Note: the PDK is modified. The flow below ran on ASAP7 with modified .lib files, in which the cells' delays, pin capacitances and power were randomly rescaled. The results are therefore not those of the original ASAP7. The other PDK files (.lef, .gds, wire RC) are unchanged.

`src/rtl/life_step_ctrl.sv`:
```
// In-place Game of Life generation engine for a ROWS x COLS row-per-word grid RAM.
// Keeps original prev/cur/nxt rows in registers so overwriting a row never corrupts its neighbours.

module life_cell (
  input  logic [2:0] up,
  input  logic [2:0] mid,
  input  logic [2:0] dn,
  output logic       alive
);
  logic [3:0] n;

  // mid[1] is the cell itself and is excluded from the count
  assign n = 4'(up[0]) + 4'(up[1]) + 4'(up[2]) + 4'(mid[0]) + 4'(mid[2])
           + 4'(dn[0]) + 4'(dn[1]) + 4'(dn[2]);
  assign alive = (n == 4'd3) | (mid[1] & (n == 4'd2));
endmodule

module life_step_ctrl #(
  parameter int COLS = 40,
  parameter int ROWS = 30,
  parameter int AW   = 5
) (
  input  logic            clk,
  input  logic            reset_n,
  input  logic            start,
  output logic            ram_req,
  input  logic            ram_gnt,
  output logic [AW-1:0]   ram_addr,
  output logic            ram_wren,
  output logic [COLS-1:0] ram_wdata,
  input  logic [COLS-1:0] ram_q,
  output logic            busy,
  output logic            done,
  output logic            stable,
  output logic [15:0]     gen_count
);
  typedef enum logic [2:0] {
    S_IDLE, S_REQ, S_RD_FIRST, S_CAP_FIRST, S_RD_NEXT, S_CAP_NEXT, S_WRITE, S_DONE
  } state_t;

  state_t          state, state_nx;
  logic [COLS-1:0] prev, cur, nxt, life_row;
  logic [AW-1:0]   r, rd_addr;
  logic            chg, last_row;

  // zero guard columns make the left/right borders dead
  logic [COLS+1:0] pe, ce, ne;
  assign pe = {1'b0, prev, 1'b0};
  assign ce = {1'b0, cur,  1'b0};
  assign ne = {1'b0, nxt,  1'b0};

  for (genvar i = 0; i < COLS; i++) begin : g_cell
    life_cell u_cell (
      .up   (pe[i+2:i]),
      .mid  (ce[i+2:i]),
      .dn   (ne[i+2:i]),
      .alive(life_row[i])
    );
  end

  assign last_row = (r == AW'(ROWS-1));
  // past the last row the read address is held so no out-of-grid word is fetched
  assign rd_addr  = last_row ? r : r + 1'b1;
  assign busy     = (state != S_IDLE);
  assign ram_req  = busy;

  always_ff @(posedge clk or negedge reset_n) begin
    if (!reset_n) begin
      state     <= S_IDLE;
      prev      <= '0;
      cur       <= '0;
      nxt       <= '0;
      r         <= '0;
      chg       <= 1'b0;
      stable    <= 1'b0;
      gen_count <= '0;
    end else begin
      state <= state_nx;
      case (state)
        S_RD_FIRST: begin
          prev <= '0;
          r    <= '0;
          chg  <= 1'b0;
        end
        S_CAP_FIRST: cur <= ram_q;
        S_CAP_NEXT:  nxt <= last_row ? '0 : ram_q;
        S_WRITE: begin
          prev <= cur;
          cur  <= nxt;
          chg  <= chg | (life_row != cur);
          if (!last_row) r <= r + 1'b1;
        end
        S_DONE: begin
          stable    <= ~chg;
          gen_count <= gen_count + 16'd1;
        end
        default: ;
      endcase
    end
  end

  always_comb begin
    state_nx  = state;
    ram_addr  = '0;
    ram_wren  = 1'b0;
    ram_wdata = '0;
    done      = 1'b0;
    case (state)
      S_IDLE:      if (start) state_nx = S_REQ;
      S_REQ:       if (ram_gnt) state_nx = S_RD_FIRST;
      S_RD_FIRST:  state_nx = S_CAP_FIRST;
      S_CAP_FIRST: state_nx = S_RD_NEXT;
      S_RD_NEXT: begin
        ram_addr = rd_addr;
        state_nx = S_CAP_NEXT;
      end
      S_CAP_NEXT: begin
        ram_addr = rd_addr;
        state_nx = S_WRITE;
      end
      S_WRITE: begin
        ram_addr  = r;
        ram_wren  = 1'b1;
        ram_wdata = life_row;
        state_nx  = last_row ? S_DONE : S_RD_NEXT;
      end
      S_DONE: begin
        done     = 1'b1;
        state_nx = S_IDLE;
      end
      default: state_nx = S_IDLE;
    endcase
  end
endmodule

```
`config.mk`:
```
export PLATFORM = asap7
export DESIGN_NAME = life_step_ctrl
export DESIGN_NICKNAME = d
export VERILOG_FILES = /design/src/rtl/life_step_ctrl.sv
export SDC_FILE = /design/constraint.sdc
export NUM_CORES = 1
export LEC_CHECK = 0
export ABC_AREA = 1
export BUFFER_PORTS_ARGS = -buffer_cell BUFx2_ASAP7_75t_R
export CAP_MARGIN = 20
export CORE_ASPECT_RATIO = 0.9
export CORE_MARGIN = 1.2
export CORE_UTILIZATION = 55
export CORNER = TC
export CTS_BUF_LIST = BUFx8_ASAP7_75t_R BUFx16f_ASAP7_75t_R
export CTS_CLUSTER_DIAMETER = 50
export DETAILED_ROUTE_END_ITERATION = 8
export PLACE_DENSITY = 0.75
export SETUP_SLACK_MARGIN = 50.0
export SYNTH_ARGS = -nofsm -noshare
export SYNTH_HDL_FRONTEND = slang
export SYNTH_SLANG_ARGS = --single-unit
export TC_NLDM_LIB_FILES = /design/modified/asap7sc7p5t_AO_RVT_TT_nldm_211120.lib /design/modified/asap7sc7p5t_INVBUF_RVT_TT_nldm_220122.lib /design/modified/asap7sc7p5t_OA_RVT_TT_nldm_211120.lib /design/modified/asap7sc7p5t_SIMPLE_RVT_TT_nldm_211120.lib /design/modified/asap7sc7p5t_SEQ_RVT_TT_nldm_220123.lib
export TNS_END_PERCENT = 20
```
`constraint.sdc`:
```
# times in ps, capacitances in fF
create_clock -name clk -period 380 [get_ports clk]
set_input_delay 38 -clock clk [delete_from_list [all_inputs] [get_ports clk]]
set_output_delay 38 -clock clk [all_outputs]
set_load 1 [all_outputs]
```
`asap7_excerpts/config.mk`:
```
# Excerpt of asap7/config.mk
# A value set with ?= is a default, which the design's own settings replace.
export DONT_USE_CELLS          = *x1p*_ASAP7* *xp*_ASAP7*
export DONT_USE_CELLS          += SDF* ICG*
export MIN_ROUTING_LAYER       ?= M2
export MIN_CLK_ROUTING_LAYER   ?= M4
export MAX_ROUTING_LAYER       ?= M7
```
`asap7_excerpts/tech.lef`:
```
# Excerpt of asap7/lef/asap7_tech_1x_201209.lef
LAYER M1
  TYPE ROUTING ;
  DIRECTION VERTICAL ;
  PITCH 0.036 ;
  WIDTH 0.018 ;
END M1
LAYER M2
  TYPE ROUTING ;
  DIRECTION HORIZONTAL ;
  WIDTH 0.018 ;
  PITCH 0.045 0.036 ;
END M2
LAYER M3
  TYPE ROUTING ;
  DIRECTION VERTICAL ;
  PITCH 0.036 ;
  WIDTH 0.018 ;
END M3
LAYER M4
  TYPE ROUTING ;
  DIRECTION HORIZONTAL ;
  PITCH 0.048 ;
  WIDTH 0.024 ;
END M4
LAYER M5
  TYPE ROUTING ;
  DIRECTION VERTICAL ;
  PITCH 0.048 ;
  WIDTH 0.024 ;
END M5
LAYER M6
  TYPE ROUTING ;
  DIRECTION HORIZONTAL ;
  PITCH 0.064 ;
  WIDTH 0.032 ;
END M6
LAYER M7
  TYPE ROUTING ;
  DIRECTION VERTICAL ;
  PITCH 0.064 ;
  WIDTH 0.032 ;
  TYPE ROUTING ;
  DIRECTION VERTICAL ;
END M7
# Excerpt of asap7/lef/asap7sc7p5t_28_R_1x_220121a.lef
SITE asap7sc7p5t
  CLASS CORE ;
  SIZE 0.054 BY 0.270 ;
END asap7sc7p5t
```
`asap7_excerpts/setRC.tcl`:
```
# Excerpt of asap7/setRC.tcl
# Resistance in kohm and capacitance in fF, per um of wire. Final timing uses extracted values instead.
set_layer_rc -layer M2 -resistance 4.62311E-02 -capacitance 1.84542E-01
set_layer_rc -layer M3 -resistance 3.63251E-02 -capacitance 1.53955E-01
set_layer_rc -layer M4 -resistance 2.03083E-02 -capacitance 1.89434E-01
set_layer_rc -layer M5 -resistance 1.93005E-02 -capacitance 1.71593E-01
set_layer_rc -layer M6 -resistance 1.18619E-02 -capacitance 1.76146E-01
set_layer_rc -layer M7 -resistance 1.25311E-02 -capacitance 1.47030E-01
set_wire_rc -signal -resistance 3.23151E-02 -capacitance 1.73323E-01
set_wire_rc -clock -resistance 5.13971E-02 -capacitance 1.44549E-01
```
`asap7_excerpts/modified/cells.lib`:
```
/* modified .lib (not the original values) */
/* Excerpt of the modified library that the flow read. It holds, for a selection of cell families,
   the type with the most instances after synthesis of the first run. It also covers part of the
   worst setup path after layout of the first run. Delay tables are given for some arcs of that
   path, cut to the rows and columns near its slews and loads. Of an arc's conditions, only those
   that set its delay on the path are kept. Further tables are examples, with their first few index
   points only. Units and nominal conditions, the same in each file, are given once. Other cells,
   attributes and tables are omitted. */
/* /design/modified/asap7sc7p5t_AO_RVT_TT_nldm_211120.lib (modified) */
library (asap7sc7p5t_AO_RVT_TT_nldm_211120) {
  delay_model : table_lookup;
  capacitive_load_unit (1,ff);
  leakage_power_unit : "1pW";
  time_unit : "1ps";
  voltage_unit : "1V";
  nom_voltage : 0.7;
  lu_table_template (delay_template_7x7_x1) {
    variable_1 : input_net_transition;
    variable_2 : total_output_net_capacitance;
  }
  power_lut_template (power_template_7x7_x1) {
    variable_1 : input_transition_time;
    variable_2 : total_output_net_capacitance;
  }
  cell (AOI21x1_ASAP7_75t_R) {
    area : 0.11664;
    leakage_power () {
      value : 138.385;
    }
    pin (Y) {
      direction : output;
      function : "(!A1 * !B) + (!A2 * !B)";
      timing () {
        related_pin : "A1";
        timing_sense : negative_unate;
        timing_type : combinational;
        cell_rise (delay_template_7x7_x1) {
          index_1 ("5, 10, 20");
          index_2 ("0.36, 0.72");
          values ( \
            "5.01663, 5.95481", \
            "5.78237, 6.71165", \
            "6.9249, 8.04358" \
          );
        }
      }
      internal_power () {
        related_pin : "B";
        when : "(!A1 * !A2)";
        rise_power (power_template_7x7_x1) {
          index_1 ("5, 10, 20");
          index_2 ("0.36, 0.72, 1.44");
          values ( \
            "0.195316, 0.198355, 0.202063", \
            "0.190892, 0.194672, 0.198092", \
            "0.190691, 0.190644, 0.19183" \
          );
        }
      }
    }
    pin (A1) {
      direction : input;
      capacitance : 0.85664;
    }
    pin (A2) {
      direction : input;
      capacitance : 0.741733;
    }
    pin (B) {
      direction : input;
      capacitance : 0.873465;
    }
  }
}
/* /design/modified/asap7sc7p5t_INVBUF_RVT_TT_nldm_220122.lib (modified) */
library (asap7sc7p5t_INVBUF_RVT_TT_nldm_211120) {
  lu_table_template (delay_template_7x7_x1) {
    variable_1 : input_net_transition;
    variable_2 : total_output_net_capacitance;
  }
  cell (BUFx2_ASAP7_75t_R) {
    area : 0.0729;
    leakage_power () {
      value : 107.777;
    }
    pin (Y) {
      direction : output;
      function : "A";
    }
    pin (A) {
      direction : input;
      capacitance : 0.523593;
    }
  }
  cell (BUFx3_ASAP7_75t_R) {
    area : 0.08748;
    pin (Y) {
      direction : output;
      function : "A";
      timing () {
        related_pin : "A";
        timing_sense : positive_unate;
        timing_type : combinational;
        cell_fall (delay_template_7x7_x1) {
          index_1 ("10, 20, 40");
          index_2 ("1.44, 2.88, 5.76");
          values ( \
            "11.1831, 12.5455, 14.8374", \
            "13.4337, 14.7842, 17.0634", \
            "17.2194, 18.6401, 20.9949" \
          );
        }
      }
    }
    pin (A) {
      direction : input;
      capacitance : 0.616998;
    }
  }
  cell (INVx1_ASAP7_75t_R) {
    area : 0.04374;
    leakage_power () {
      value : 41.4386;
    }
    pin (Y) {
      direction : output;
      function : "!A";
      timing () {
        related_pin : "A";
        timing_sense : negative_unate;
        timing_type : combinational;
        cell_rise (delay_template_7x7_x1) {
          index_1 ("10, 20, 40, 80");
          index_2 ("0.72, 1.44, 2.88");
          values ( \
            "7.22047, 9.6412, 14.3697", \
            "9.62236, 12.6729, 17.5666", \
            "13.0226, 17.1798, 23.436", \
            "17.4996, 23.3423, 32.1548" \
          );
        }
      }
    }
    pin (A) {
      direction : input;
      capacitance : 0.539337;
    }
  }
}
/* /design/modified/asap7sc7p5t_OA_RVT_TT_nldm_211120.lib (modified) */
library (asap7sc7p5t_OA_RVT_TT_nldm_211120) {
  lu_table_template (delay_template_7x7_x1) {
    variable_1 : input_net_transition;
    variable_2 : total_output_net_capacitance;
  }
  cell (OA21x2_ASAP7_75t_R) {
    area : 0.10206;
    leakage_power () {
      value : 176.044;
    }
    pin (Y) {
      direction : output;
      function : "(A1 * B) + (A2 * B)";
      timing () {
        related_pin : "A1";
        timing_sense : positive_unate;
        timing_type : combinational;
        cell_rise (delay_template_7x7_x1) {
          index_1 ("5, 10, 20");
          index_2 ("1.44, 2.88");
          values ( \
            "18.09, 21.2529", \
            "19.3944, 22.5551", \
            "22.2334, 25.3462" \
          );
        }
      }
    }
    pin (A1) {
      direction : input;
      capacitance : 0.443747;
    }
    pin (A2) {
      direction : input;
      capacitance : 0.467913;
    }
    pin (B) {
      direction : input;
      capacitance : 0.458123;
    }
  }
}
/* /design/modified/asap7sc7p5t_SIMPLE_RVT_TT_nldm_211120.lib (modified) */
library (asap7sc7p5t_SIMPLE_RVT_TT_nldm_211120) {
  lu_table_template (delay_template_7x7_x1) {
    variable_1 : input_net_transition;
    variable_2 : total_output_net_capacitance;
  }
  power_lut_template (power_template_7x7_x1) {
    variable_1 : input_transition_time;
    variable_2 : total_output_net_capacitance;
  }
  cell (AND3x1_ASAP7_75t_R) {
    area : 0.08748;
    leakage_power () {
      value : 105.798;
    }
    pin (Y) {
      direction : output;
      function : "(A * B * C)";
      timing () {
        related_pin : "A";
        timing_sense : positive_unate;
        timing_type : combinational;
        cell_rise (delay_template_7x7_x1) {
          index_1 ("5, 10, 20");
          index_2 ("1.44, 2.88");
          values ( \
            "14.1271, 17.6848", \
            "14.8658, 18.3827", \
            "16.3816, 19.9331" \
          );
        }
      }
    }
    pin (A) {
      direction : input;
      capacitance : 0.501292;
    }
    pin (B) {
      direction : input;
      capacitance : 0.470063;
    }
    pin (C) {
      direction : input;
      capacitance : 0.469446;
    }
  }
  cell (FAx1_ASAP7_75t_R) {
    area : 0.20412;
    leakage_power () {
      value : 201.58;
    }
    pin (CON) {
      direction : output;
      function : "(!A * !B) + (!A * !CI) + (!B * !CI)";
      internal_power () {
        related_pin : "CI";
        when : "(!A * B)";
        rise_power (power_template_7x7_x1) {
          index_1 ("5, 10");
          index_2 ("0.72, 1.44");
          values ( \
            "0.155888, 0.156493", \
            "0.154785, 0.155318" \
          );
        }
      }
    }
    pin (SN) {
      direction : output;
      function : "(A * B * !CI) + (A * !B * CI) + (!A * B * CI) + (!A * !B * !CI)";
      timing () {
        related_pin : "CI";
        timing_sense : non_unate;
        timing_type : combinational;
        cell_fall (delay_template_7x7_x1) {
          index_1 ("10, 20, 40");
          index_2 ("0.72, 1.44");
          values ( \
            "26.6153, 36.2725", \
            "28.6434, 38.2885", \
            "33.1134, 42.669" \
          );
        }
      }
    }
    pin (A) {
      direction : input;
      capacitance : 1.18752;
    }
    pin (B) {
      direction : input;
      capacitance : 1.29786;
    }
    pin (CI) {
      direction : input;
      capacitance : 0.971399;
    }
  }
  cell (NAND2x1_ASAP7_75t_R) {
    area : 0.08748;
    leakage_power () {
      value : 80.2872;
    }
    pin (Y) {
      direction : output;
      function : "(!A) + (!B)";
      timing () {
        related_pin : "A";
        timing_sense : negative_unate;
        timing_type : combinational;
        cell_rise (delay_template_7x7_x1) {
          index_1 ("5, 10, 20");
          index_2 ("0.72, 1.44");
          values ( \
            "10.5846, 13.6081", \
            "12.3343, 15.4571", \
            "16.0657, 19.1296" \
          );
        }
      }
    }
    pin (A) {
      direction : input;
      capacitance : 0.683226;
    }
    pin (B) {
      direction : input;
      capacitance : 0.683328;
    }
  }
  cell (NOR2x1_ASAP7_75t_R) {
    area : 0.08748;
    leakage_power () {
      value : 58.2646;
    }
    pin (Y) {
      direction : output;
      function : "(!A * !B)";
      timing () {
        related_pin : "B";
        timing_sense : negative_unate;
        timing_type : combinational;
        cell_fall (delay_template_7x7_x1) {
          index_1 ("5, 10, 20");
          index_2 ("0.72, 1.44, 2.88");
          values ( \
            "4.83435, 6.45704, 9.55884", \
            "5.88958, 7.50211, 10.6891", \
            "7.59337, 9.64217, 12.9136" \
          );
        }
      }
    }
    pin (A) {
      direction : input;
      capacitance : 0.821115;
    }
    pin (B) {
      direction : input;
      capacitance : 0.834088;
    }
  }
  cell (OR2x2_ASAP7_75t_R) {
    area : 0.08748;
    leakage_power () {
      value : 106.632;
    }
    pin (Y) {
      direction : output;
      function : "(A) + (B)";
      timing () {
        related_pin : "A";
        timing_sense : positive_unate;
        timing_type : combinational;
        cell_rise (delay_template_7x7_x1) {
          index_1 ("5, 10, 20");
          index_2 ("1.44, 2.88");
          values ( \
            "13.0831, 15.4687", \
            "14.3305, 16.7274", \
            "16.7117, 19.0776" \
          );
        }
      }
    }
    pin (A) {
      direction : input;
      capacitance : 0.440844;
    }
    pin (B) {
      direction : input;
      capacitance : 0.453065;
    }
  }
  cell (TIEHIx1_ASAP7_75t_R) {
    area : 0.04374;
    leakage_power () {
      value : 1.17496;
    }
    pin (H) {
      direction : output;
      function : "1";
    }
  }
  cell (XOR2x2_ASAP7_75t_R) {
    area : 0.16038;
    leakage_power () {
      value : 181.864;
    }
    pin (Y) {
      direction : output;
      function : "(A * !B) + (!A * B)";
      timing () {
        related_pin : "B";
        timing_sense : negative_unate;
        timing_type : combinational;
        when : "A";
        cell_rise (delay_template_7x7_x1) {
          index_1 ("20, 40");
          index_2 ("1.44, 2.88, 5.76");
          values ( \
            "30.9463, 34.0542, 39.3917", \
            "35.7649, 38.9267, 44.2608" \
          );
        }
      }
    }
    pin (A) {
      direction : input;
      capacitance : 0.773503;
    }
    pin (B) {
      direction : input;
      capacitance : 0.816506;
    }
  }
}
/* /design/modified/asap7sc7p5t_SEQ_RVT_TT_nldm_220123.lib (modified) */
library (asap7sc7p5t_SEQ_RVT_TT_nldm_220123) {
  lu_table_template (delay_template_7x7) {
    variable_1 : input_net_transition;
    variable_2 : total_output_net_capacitance;
  }
  power_lut_template (passive_power_template_7x1) {
    variable_1 : input_transition_time;
  }
  cell (DFFASRHQNx1_ASAP7_75t_R) {
    area : 0.37908;
    leakage_power () {
      value : 354.923;
    }
    pin (QN) {
      direction : output;
      function : "IQN";
      timing () {
        related_pin : "CLK";
        timing_sense : non_unate;
        timing_type : rising_edge;
        cell_fall (delay_template_7x7) {
          index_1 ("5, 10");
          index_2 ("0.72, 1.44, 2.88");
          values ( \
            "49.1773, 54.645, 63.1831", \
            "50.7861, 56.2664, 64.8087" \
          );
        }
      }
    }
    pin (CLK) {
      direction : input;
      capacitance : 0.333287;
      internal_power () {
        when : "(!D * !RESETN * !SETN * !QN)";
        rise_power (passive_power_template_7x1) {
          index_1 ("5, 10, 20");
          values ( \
            "0.221622, 0.21921, 0.215159" \
          );
        }
      }
    }
    pin (D) {
      direction : input;
      capacitance : 0.404409;
    }
    pin (RESETN) {
      direction : input;
      capacitance : 0.532649;
    }
    pin (SETN) {
      direction : input;
      capacitance : 0.777204;
    }
    ff (IQN,IQNN) {
      clear : "!SETN";
      clocked_on : "CLK";
      next_state : "!D";
      preset : "!RESETN";
    }
  }
}
```
# results with the modified .lib
# --- Cells and area after synthesis of the first run, for the excerpt's cell types ---
synth_cells_by_type:
  columns: ["cell", "n", "total_area_um2"]
  rows:
  - ["INVx1", 337, 14.740]
  - ["NOR2x1", 162, 14.172]
  - ["AOI21x1", 149, 17.379]
  - ["DFFASRHQNx1", 146, 55.346]
  - ["AND3x1", 118, 10.323]
  - ["FAx1", 117, 23.882]
  - ["BUFx2", 95, 6.926]
  - ["XOR2x2", 67, 10.745]
  - ["OA21x2", 48, 4.899]
  - ["NAND2x1", 47, 4.112]
  - ["BUFx3", 14, 1.225]
  - ["OR2x2", 5, 0.437]
  - ["TIEHIx1", 1, 0.044]
  - ["types not in the excerpt (23)", 388, 43.186]
  - ["all cells", 1694, 207.415]

# --- Slew, load and delay along the final worst setup path of the first run ---
# Loads are pin plus wire capacitance. Wire resistance can move a delay away from a plain table lookup.
layout_launch:
  path_kind: "reg2out"
  launch_clk_at_ps: 45.8
layout_path_arcs:
  columns: ["cell", "arc", "edges", "input_wire_delay_ps", "in_slew_ps", "load_cap_fF", "arc_delay_ps", "out_arrival_ps"]
  rows:
  - ["DFFASRHQNx1", "CLK->QN", "rise->fall", 0.0, 7.0, 1.59, 56.1, 101.9]
  - ["BUFx3", "A->Y", "fall->fall", 0.1, 27.1, 1.42, 14.7, 116.7]
  - ["BUFx6f", "A->Y", "fall->fall", 0.2, 5.2, 1.75, 9.1, 126.0]
  - ["FAx1", "B->CON", "fall->rise", 0.3, 4.2, 1.33, 17.7, 144.1]
  - ["FAx1", "CON->SN", "rise->fall", 0.0, 31.2, 0.57, 10.9, 154.9]
  - ["INVx1", "A->Y", "fall->rise", 0.0, 17.9, 1.10, 10.6, 165.6]
  - ["FAx1", "CI->SN", "rise->fall", 0.1, 12.2, 0.60, 25.4, 191.1]
  - ["INVx1", "A->Y", "fall->rise", 0.0, 20.3, 1.01, 10.9, 202.0]
  - ["FAx1", "CI->SN", "rise->fall", 0.1, 12.2, 1.27, 34.3, 236.4]
  - ["INVx1", "A->Y", "fall->rise", 0.1, 29.8, 1.78, 16.1, 252.6]
  - ["NOR2x1", "B->Y", "rise->fall", 0.2, 19.5, 2.58, 12.0, 264.8]
  - ["XOR2x2", "B->Y", "fall->rise", 0.3, 24.2, 1.25, 31.5, 296.6]
  - ["AND3x1", "A->Y", "rise->rise", 0.1, 9.6, 1.51, 14.9, 311.6]
  - ["BUFx3", "A->Y", "rise->rise", 0.3, 11.2, 1.14, 10.4, 322.2]
layout_path_end:
  arrival_ps: 322.3
  t_required_ps: 342.0
  path_slack_ps: 19.7

# results with the modified .lib
==> qor.txt, run 1 <==
Status -> completed
Number of port buffers -> 109
Worst EP required -> 342 ps
Category of the worst setup path capture point -> output port
Final worst-path cycle share -> 0.9482
Detailed-route via count -> 15692
Most numerous cell types in the synthesized netlist -> 337 x INVx1_ASAP7_75t_R, 162 x NOR2x1_ASAP7_75t_R, 149 x AOI21x1_ASAP7_75t_R
Post-detailed-route wirelength per cell -> 2.145 microns
Buffer type at the clock tree root -> BUFx8_ASAP7_75t_R
Gr ovfl total -> 0
Initial drt markers -> 389
Average footprint of a synthesized cell -> 0.1224 sq um
Final TNS setup -> 0 ps
Unrepaired setup endpoints after global routing -> true
Die outline area -> 476.2 sq um
Wire length of the first global-routing pass -> 7436 microns
Number of H-tree levels -> 4
Critical Path, Cell by Cell -> BUFx3 > BUFx6f > FAx1 > INVx1 > FAx1 > INVx1 > FAx1 > INVx1 > NOR2x1 > XOR2x2 > AND3x1 > BUFx3
Largest buffer count on any clock path -> 2
Core Rows -> 67
Number of remaining DRC errors -> 0
Horiz. Die Dim -> 22.87 microns
Netlist area before placement -> 207.4 sq um
Reg clk slew, reported paths -> 8 ps
Number of placed I/O pins -> 110
Worst reg2reg endpoint -> chg
Top-area cell type share of the netlist area -> 0.2668
Largest fanout on the critical path -> 3
Startpoint kind of the worst setup timing path -> register
Vias per inst -> 7.159
Drt pass-1 iters -> 6
Final worst path period need -> 360.3 ps
Post-detail-place hpwl -> 3278 microns
Depth of the worst register-to-register path -> 21
Source-to-sink clock delay at the later pin of the worst-skew pair -> 49 ps
Number of flip-flops and latches in the synthesized netlist -> 146
Clock buffer count from CTS -> 17
Crit Reg-Reg Startpoint -> prev[2]
Fmax -> 2.775 GHz
Flop-to-flop setup slack -> 22 ps
Most frequently used cell type in the post-synthesis netlist -> INVx1_ASAP7_75t_R
Number of max-capacitance violations reported -> 0
Final Hold Fails -> 0
Endpoint of the most critical setup path -> ram_wdata[1]
Unique cell type count in the Yosys netlist -> 36
Initial Util -> 0.5617
# nets final -> 2206
Cell type with the largest total area after synthesis -> DFFASRHQNx1_ASAP7_75t_R
Ratio of cells with drive above 1 in the final layout -> 0.2979
Finish-stage setup viols -> 0
Biggest area contributors in the synthesized netlist -> DFFASRHQNx1_ASAP7_75t_R 27%, FAx1_ASAP7_75t_R 12%, AOI21x1_ASAP7_75t_R 8.4%, INVx1_ASAP7_75t_R 7.1%, NOR2x1_ASAP7_75t_R 6.8%
Slew of the pin with the lowest slew margin -> 137.2 ps
Yosys synthesis warning count -> 1
Total detailed-routing wirelength -> 4702 microns
Overall track demand over capacity in global routing -> 0.1214
Count of final max-slew check failures -> 0
Maximum cell stage delay along the critical path -> 56 ps
RD Place Congestion -> 0.5905
Top_reg_cell synth -> DFFASRHQNx1_ASAP7_75t_R
Critical path origin -> prev[2]
Ys async rst share -> 1.000
Area growth from synthesis to layout -> 16.45%
Cells after synthesis -> 1694
Die extent in y -> 20.82 microns
Detail Route Antenna Nets -> 0
Clock sinks -> 146
Slew headroom -> 0.5711
Core Footprint -> 369.3 sq um
Endpoint arrival time on the critical path -> 322 ps
Critical-path cell with the highest stage delay -> DFFASRHQNx1_ASAP7_75t_R
Largest net degree at the start of global routing -> 110
Critical path type -> reg -> out
Fraction of the yosys area taken by sequential cells -> 0.2668
CTS tree -> built
Min-delay worst type -> in -> reg
Vias in the first global route -> 14340
Clock Skews -> 6.479 ps
Total inserted antenna cells -> 0
[metrics by stage]
step,hold WS (ps),area [sq um],util,worst slack [ps],instances
finish,2.413,241.5,0.6541,19.67,2192
global route,0.5172,241.5,0.6541,5.383,2192
CTS,0.07385,238.4,0.6457,22.87,2159
detailed placement,47.67,221.5,0.5998,27.47,2016
global placement,47.52,221.5,0.5998,30.40,2016
floorplan,18.11,213.8,-,35.18,1839
[worst max-delay path: cells and delay by family, from the launching register on]
family | cells | cell delay (ps)
adders and majority gates | 3 | 88
buffers and inverters | 6 | 72
DFF | 1 | 56
xor gates and xnor gates | 1 | 32
and+or+nand+nor | 2 | 27
[what timing repair did]
action                     4_1_cts  5_1_grt
hold endpoints to repair        15        0
hold buffers                     6        0
setup endpoints to repair       40       40
gates resized for setup         32       12
setup buffers                  105       33
pin swaps                       41       27
[layer usage]
layer  GRT usage  routed length (microns)
M2        0.2802                     1485
M3        0.2547                     2427
M4       0.03405                      692
M5       0.02112                       96
M6             0                        0
M7             0                        0
[final cells by class]
class	instances	area, sq um
Clock inverter	13	0.8456
Multi-Input combinational cell	1070	127.2
Inverter	367	16.97
Tap cell	134	3.907
Fill cell	1840	127.7
Tie cell	146	6.386
Timing Repair Buffer	297	24.93
Clock buffer	19	5.949
Sequential cell	146	55.35
[flip-flops by register name (all words and copies together), names as in the netlist]
signal,flops
nxt,40
r,5
gen_count,16
prev,40
cur,40
chg,1
stable,1
state,3
[cells by family (layout without fill, tap and decap cells)]
family                   after synthesis  after routing  synth area share
buffers and inverters                477            696            0.1198
AND/OR/NAND/NOR                      444            444            0.1940
AO/OA/AOI/OAI                        409            409            0.2260
flip-flops                           146            146            0.2668
adder cells (fa/ha/maj)              117            117            0.1151
XOR/XNOR                             100            100           0.07803
other                                  1            146         0.0002109
[cells in the final DEF (no fill, tap or decap), drive strengths merged, types with 5 or more instances in the layout]
cell | netlist | final
INV | 367 | 380
BUF | 110 | 316
NOR2 | 162 | 162
AOI21 | 149 | 149
DFFASRHQN | 146 | 146
TIEHI | 1 | 146
AND3 | 122 | 122
FA | 117 | 117
AND2 | 89 | 89
AO21 | 86 | 86
XOR2 | 71 | 71
AO22 | 53 | 53
AOI22 | 50 | 50
OA21 | 48 | 48
NAND2 | 47 | 47
XNOR2 | 29 | 29
OAI21 | 16 | 16
NOR3 | 12 | 12
OR2 | 5 | 5
[worst min-delay path by stage]
stage | start | to | slack [ps] | depth (start not counted)
after floorplan | reset_n | chg | 18 | 0
after global placement | reset_n | gen_count[13] | 48 | 1
after detailed placement | reset_n | gen_count[12] | 48 | 1
after CTS | ram_q[34] | nxt[34] | 0.07 | 4
after global routing | ram_q[27] | nxt[27] | 0.5 | 4
final | ram_q[27] | nxt[27] | 2 | 4
Power of run 1 is left out: the tool's default activity adds up to more than one toggle a clock period on the data nets, which glitch-free logic cannot reach.
==> inputs of run 2 (changes only) <==
--- a/config.mk
+++ b/config.mk
@@ -10,12 +10,12 @@
 export CAP_MARGIN = 20
 export CORE_ASPECT_RATIO = 0.9
 export CORE_MARGIN = 1.2
-export CORE_UTILIZATION = 55
+export CORE_UTILIZATION = 60
 export CORNER = TC
 export CTS_BUF_LIST = BUFx8_ASAP7_75t_R BUFx16f_ASAP7_75t_R
 export CTS_CLUSTER_DIAMETER = 50
 export DETAILED_ROUTE_END_ITERATION = 8
-export PLACE_DENSITY = 0.75
+export PLACE_DENSITY = 0.8
 export SETUP_SLACK_MARGIN = 50.0
 export SYNTH_ARGS = -nofsm -noshare
 export SYNTH_HDL_FRONTEND = slang
# results with the modified .lib
==> run 2 against run 1 <==
  * The run now ends with negative hold slack unresolved
  * Setup slack got worse by 2.9 ps
  * Non-clock buffer count decreased by 26
  * Maximum frequency decreased by 0.79%
  * Hold slack got worse by 3.6 ps
  * Via count increased by 0.25%
  * Routed wire length increased by 1.7%
  * Final area decreased by 1.3%
  * Global-route usage increased by 1.0 points
  * Die area decreased by 7.4%
  * Critical endpoint is now ram_wdata[25]
  * Largest cell class unchanged
==> qor.txt, run 2 (synthesis gave the netlist of run 1 again) <==
Area growth from synthesis to layout -> 14.97%
Critical path type -> reg -> out
Wire length of the first global-routing pass -> 7464 microns
Overall track demand over capacity in global routing -> 0.1315
Number of max-capacitance violations reported -> 0
Final worst path period need -> 363.2 ps
Most common cell after layout, fill and taps aside -> INVx1_ASAP7_75t_R
Hold Slack -> -1.152 ps
Final TNS setup -> 0 ps
RD Place Congestion -> 0.5779
Post-detailed-route wirelength per cell -> 2.215 microns
Vias in the first global route -> 14555
Min-delay worst type -> in -> async
Gr ovfl total -> 0
Number of placed I/O pins -> 110
Worst reg2reg endpoint -> chg
Number of port buffers -> 109
Final worst-path cycle share -> 0.9558
Slew headroom -> 0.5250
Clock Skews -> 5.140 ps
Die extent in y -> 20.04 microns
Buffer type at the clock tree root -> BUFx8_ASAP7_75t_R
Wire length on M3 -> 2428 microns
Number of remaining DRC errors -> 0
Startpoint kind of the worst setup timing path -> register
Largest net degree at the start of global routing -> 58
Layout filler cell count -> 1724
Crit path top cell by count -> FAx1_ASAP7_75t_R
Leading cell types in the layout, fill and taps excluded -> 318 x INVx1_ASAP7_75t_R, 168 x BUFx3_ASAP7_75t_R, 162 x NOR2x1_ASAP7_75t_R
Finished Core Util -> 0.7060
Fmax -> 2.753 GHz
Finish-stage setup viols -> 0
Crit Reg-Reg Startpoint -> prev[32]
Unrepaired setup endpoints after global routing -> true
Clock buffer count from CTS -> 17
Critical Path, Cell by Cell -> BUFx3 > XOR2x2 > FAx1 > INVx1 > FAx1 > INVx1 > FAx1 > AND2x2 > AO21x1 > AOI21x1 > AND3x1 > BUFx2
Final Hold Fails -> 1
CTS tree -> built
# nets final -> 2180
Failing checks -> negative hold slack
Placed Cells -> 2007
Die outline area -> 440.8 sq um
Critical-path cell with the highest stage delay -> DFFASRHQNx1_ASAP7_75t_R
Biggest regs -> cur (40), nxt (40), prev (40)
Maximum cell stage delay along the critical path -> 56 ps
Largest fanout on the critical path -> 5
Total inserted antenna cells -> 0
M2 WL -> 1412 microns
Initial drt markers -> 456
Status -> finished with violations
Horiz. Die Dim -> 22.00 microns
Flop-to-flop setup slack -> 22 ps
Post-detail-place hpwl -> 3410 microns
Clock sinks -> 146
Vias per inst -> 7.290
Total detailed-routing wirelength -> 4781 microns
Reg clk slew, reported paths -> 7 ps
Count of final max-slew check failures -> 0
Core Footprint -> 337.8 sq um
Worst EP required -> 342 ps
Endpoint arrival time on the critical path -> 325 ps
Source-to-sink clock delay at the later pin of the worst-skew pair -> 48 ps
Depth of the worst register-to-register path -> 20
Number of H-tree levels -> 4
Slew of the pin with the lowest slew margin -> 152.0 ps
Detail Route M4 WL -> 810 microns
Core Rows -> 64
Post-route insts no fill -> 2158
Largest buffer count on any clock path -> 2
Initial Util -> 0.6140
Drt pass-1 iters -> 4
Ratio of cells with drive above 1 in the final layout -> 0.2892
Category of the worst setup path capture point -> output port
Detailed-route via count -> 15731
Detail Route Antenna Nets -> 0
-- run 2: layout make-up --
class	instances	area, sq um	share of cell area
tie cells	146	6.386	0.02678
well taps	128	3.732	0.01565
inverters	367	17.03	0.07141
clock buffers	17	5.307	0.02225
clock inverters	13	0.8456	0.003546
repair buffers	271	22.64	0.09495
flip-flops and latches	146	55.35	0.2321
multi-input cells	1070	127.2	0.5333
-- run 2: critical path: cells and delay by family (launching register included) --
kind	cells	cell delay [ps]
AO/OA/AOI/OAI	2	23
XOR/XNOR	1	28
adder cells (fa/ha/maj)	3	91
buffers and inverters	4	52
flip-flops	1	56
AND/OR/NAND/NOR	2	27
-- run 2: stage by stage --
| step | area, sq um | setup slack, ps |
|---|---|---|
| 3_3_place_gp | 220.9 | 25.78 |
| 2_1_floorplan | 213.8 | 35.18 |
| 4_1_cts | 234.7 | 18.55 |
| 6_report | 238.5 | 16.81 |
| 3_5_place_dp | 220.9 | 21.17 |
| 5_1_grt | 238.5 | 3.184 |
-- run 2: worst max-delay path by stage --
| stage | slack [ps] | end | cells past startpoint | from |
|---|---|---|---|---|
| floorplan | 35 | chg | 18 | prev[1] |
| global placement | 26 | chg | 14 | prev[32] |
| detailed placement | 21 | chg | 14 | prev[32] |
| CTS | 19 | ram_wdata[19] | 11 | cur[20] |
| global route | 3 | ram_wdata[3] | 12 | prev[2] |
| finish | 17 | ram_wdata[25] | 12 | prev[24] |
-- run 2: what timing repair did --
item / CTS / global route
hold buffers: 1 / 0
hold endpoints to repair: 1 / 0
resized for setup: 28 / 18
gates cloned: 0 / 0
setup buffers: 80 / 40
pin swaps: 18 / 29
setup endpoints to repair: 39 / 40
-- run 2: layer usage --
metal  global-route usage  vias up  part of all wire
M2                 0.3007     8677              0.30
M4                0.04604      146              0.17
M5                0.02538        0             0.027
M6                      0        0                 0
M1                      -     5543                 -
M7                      0        -                 0
M3                 0.2700     1365              0.51
Power of run 2 is left out for the same reason.
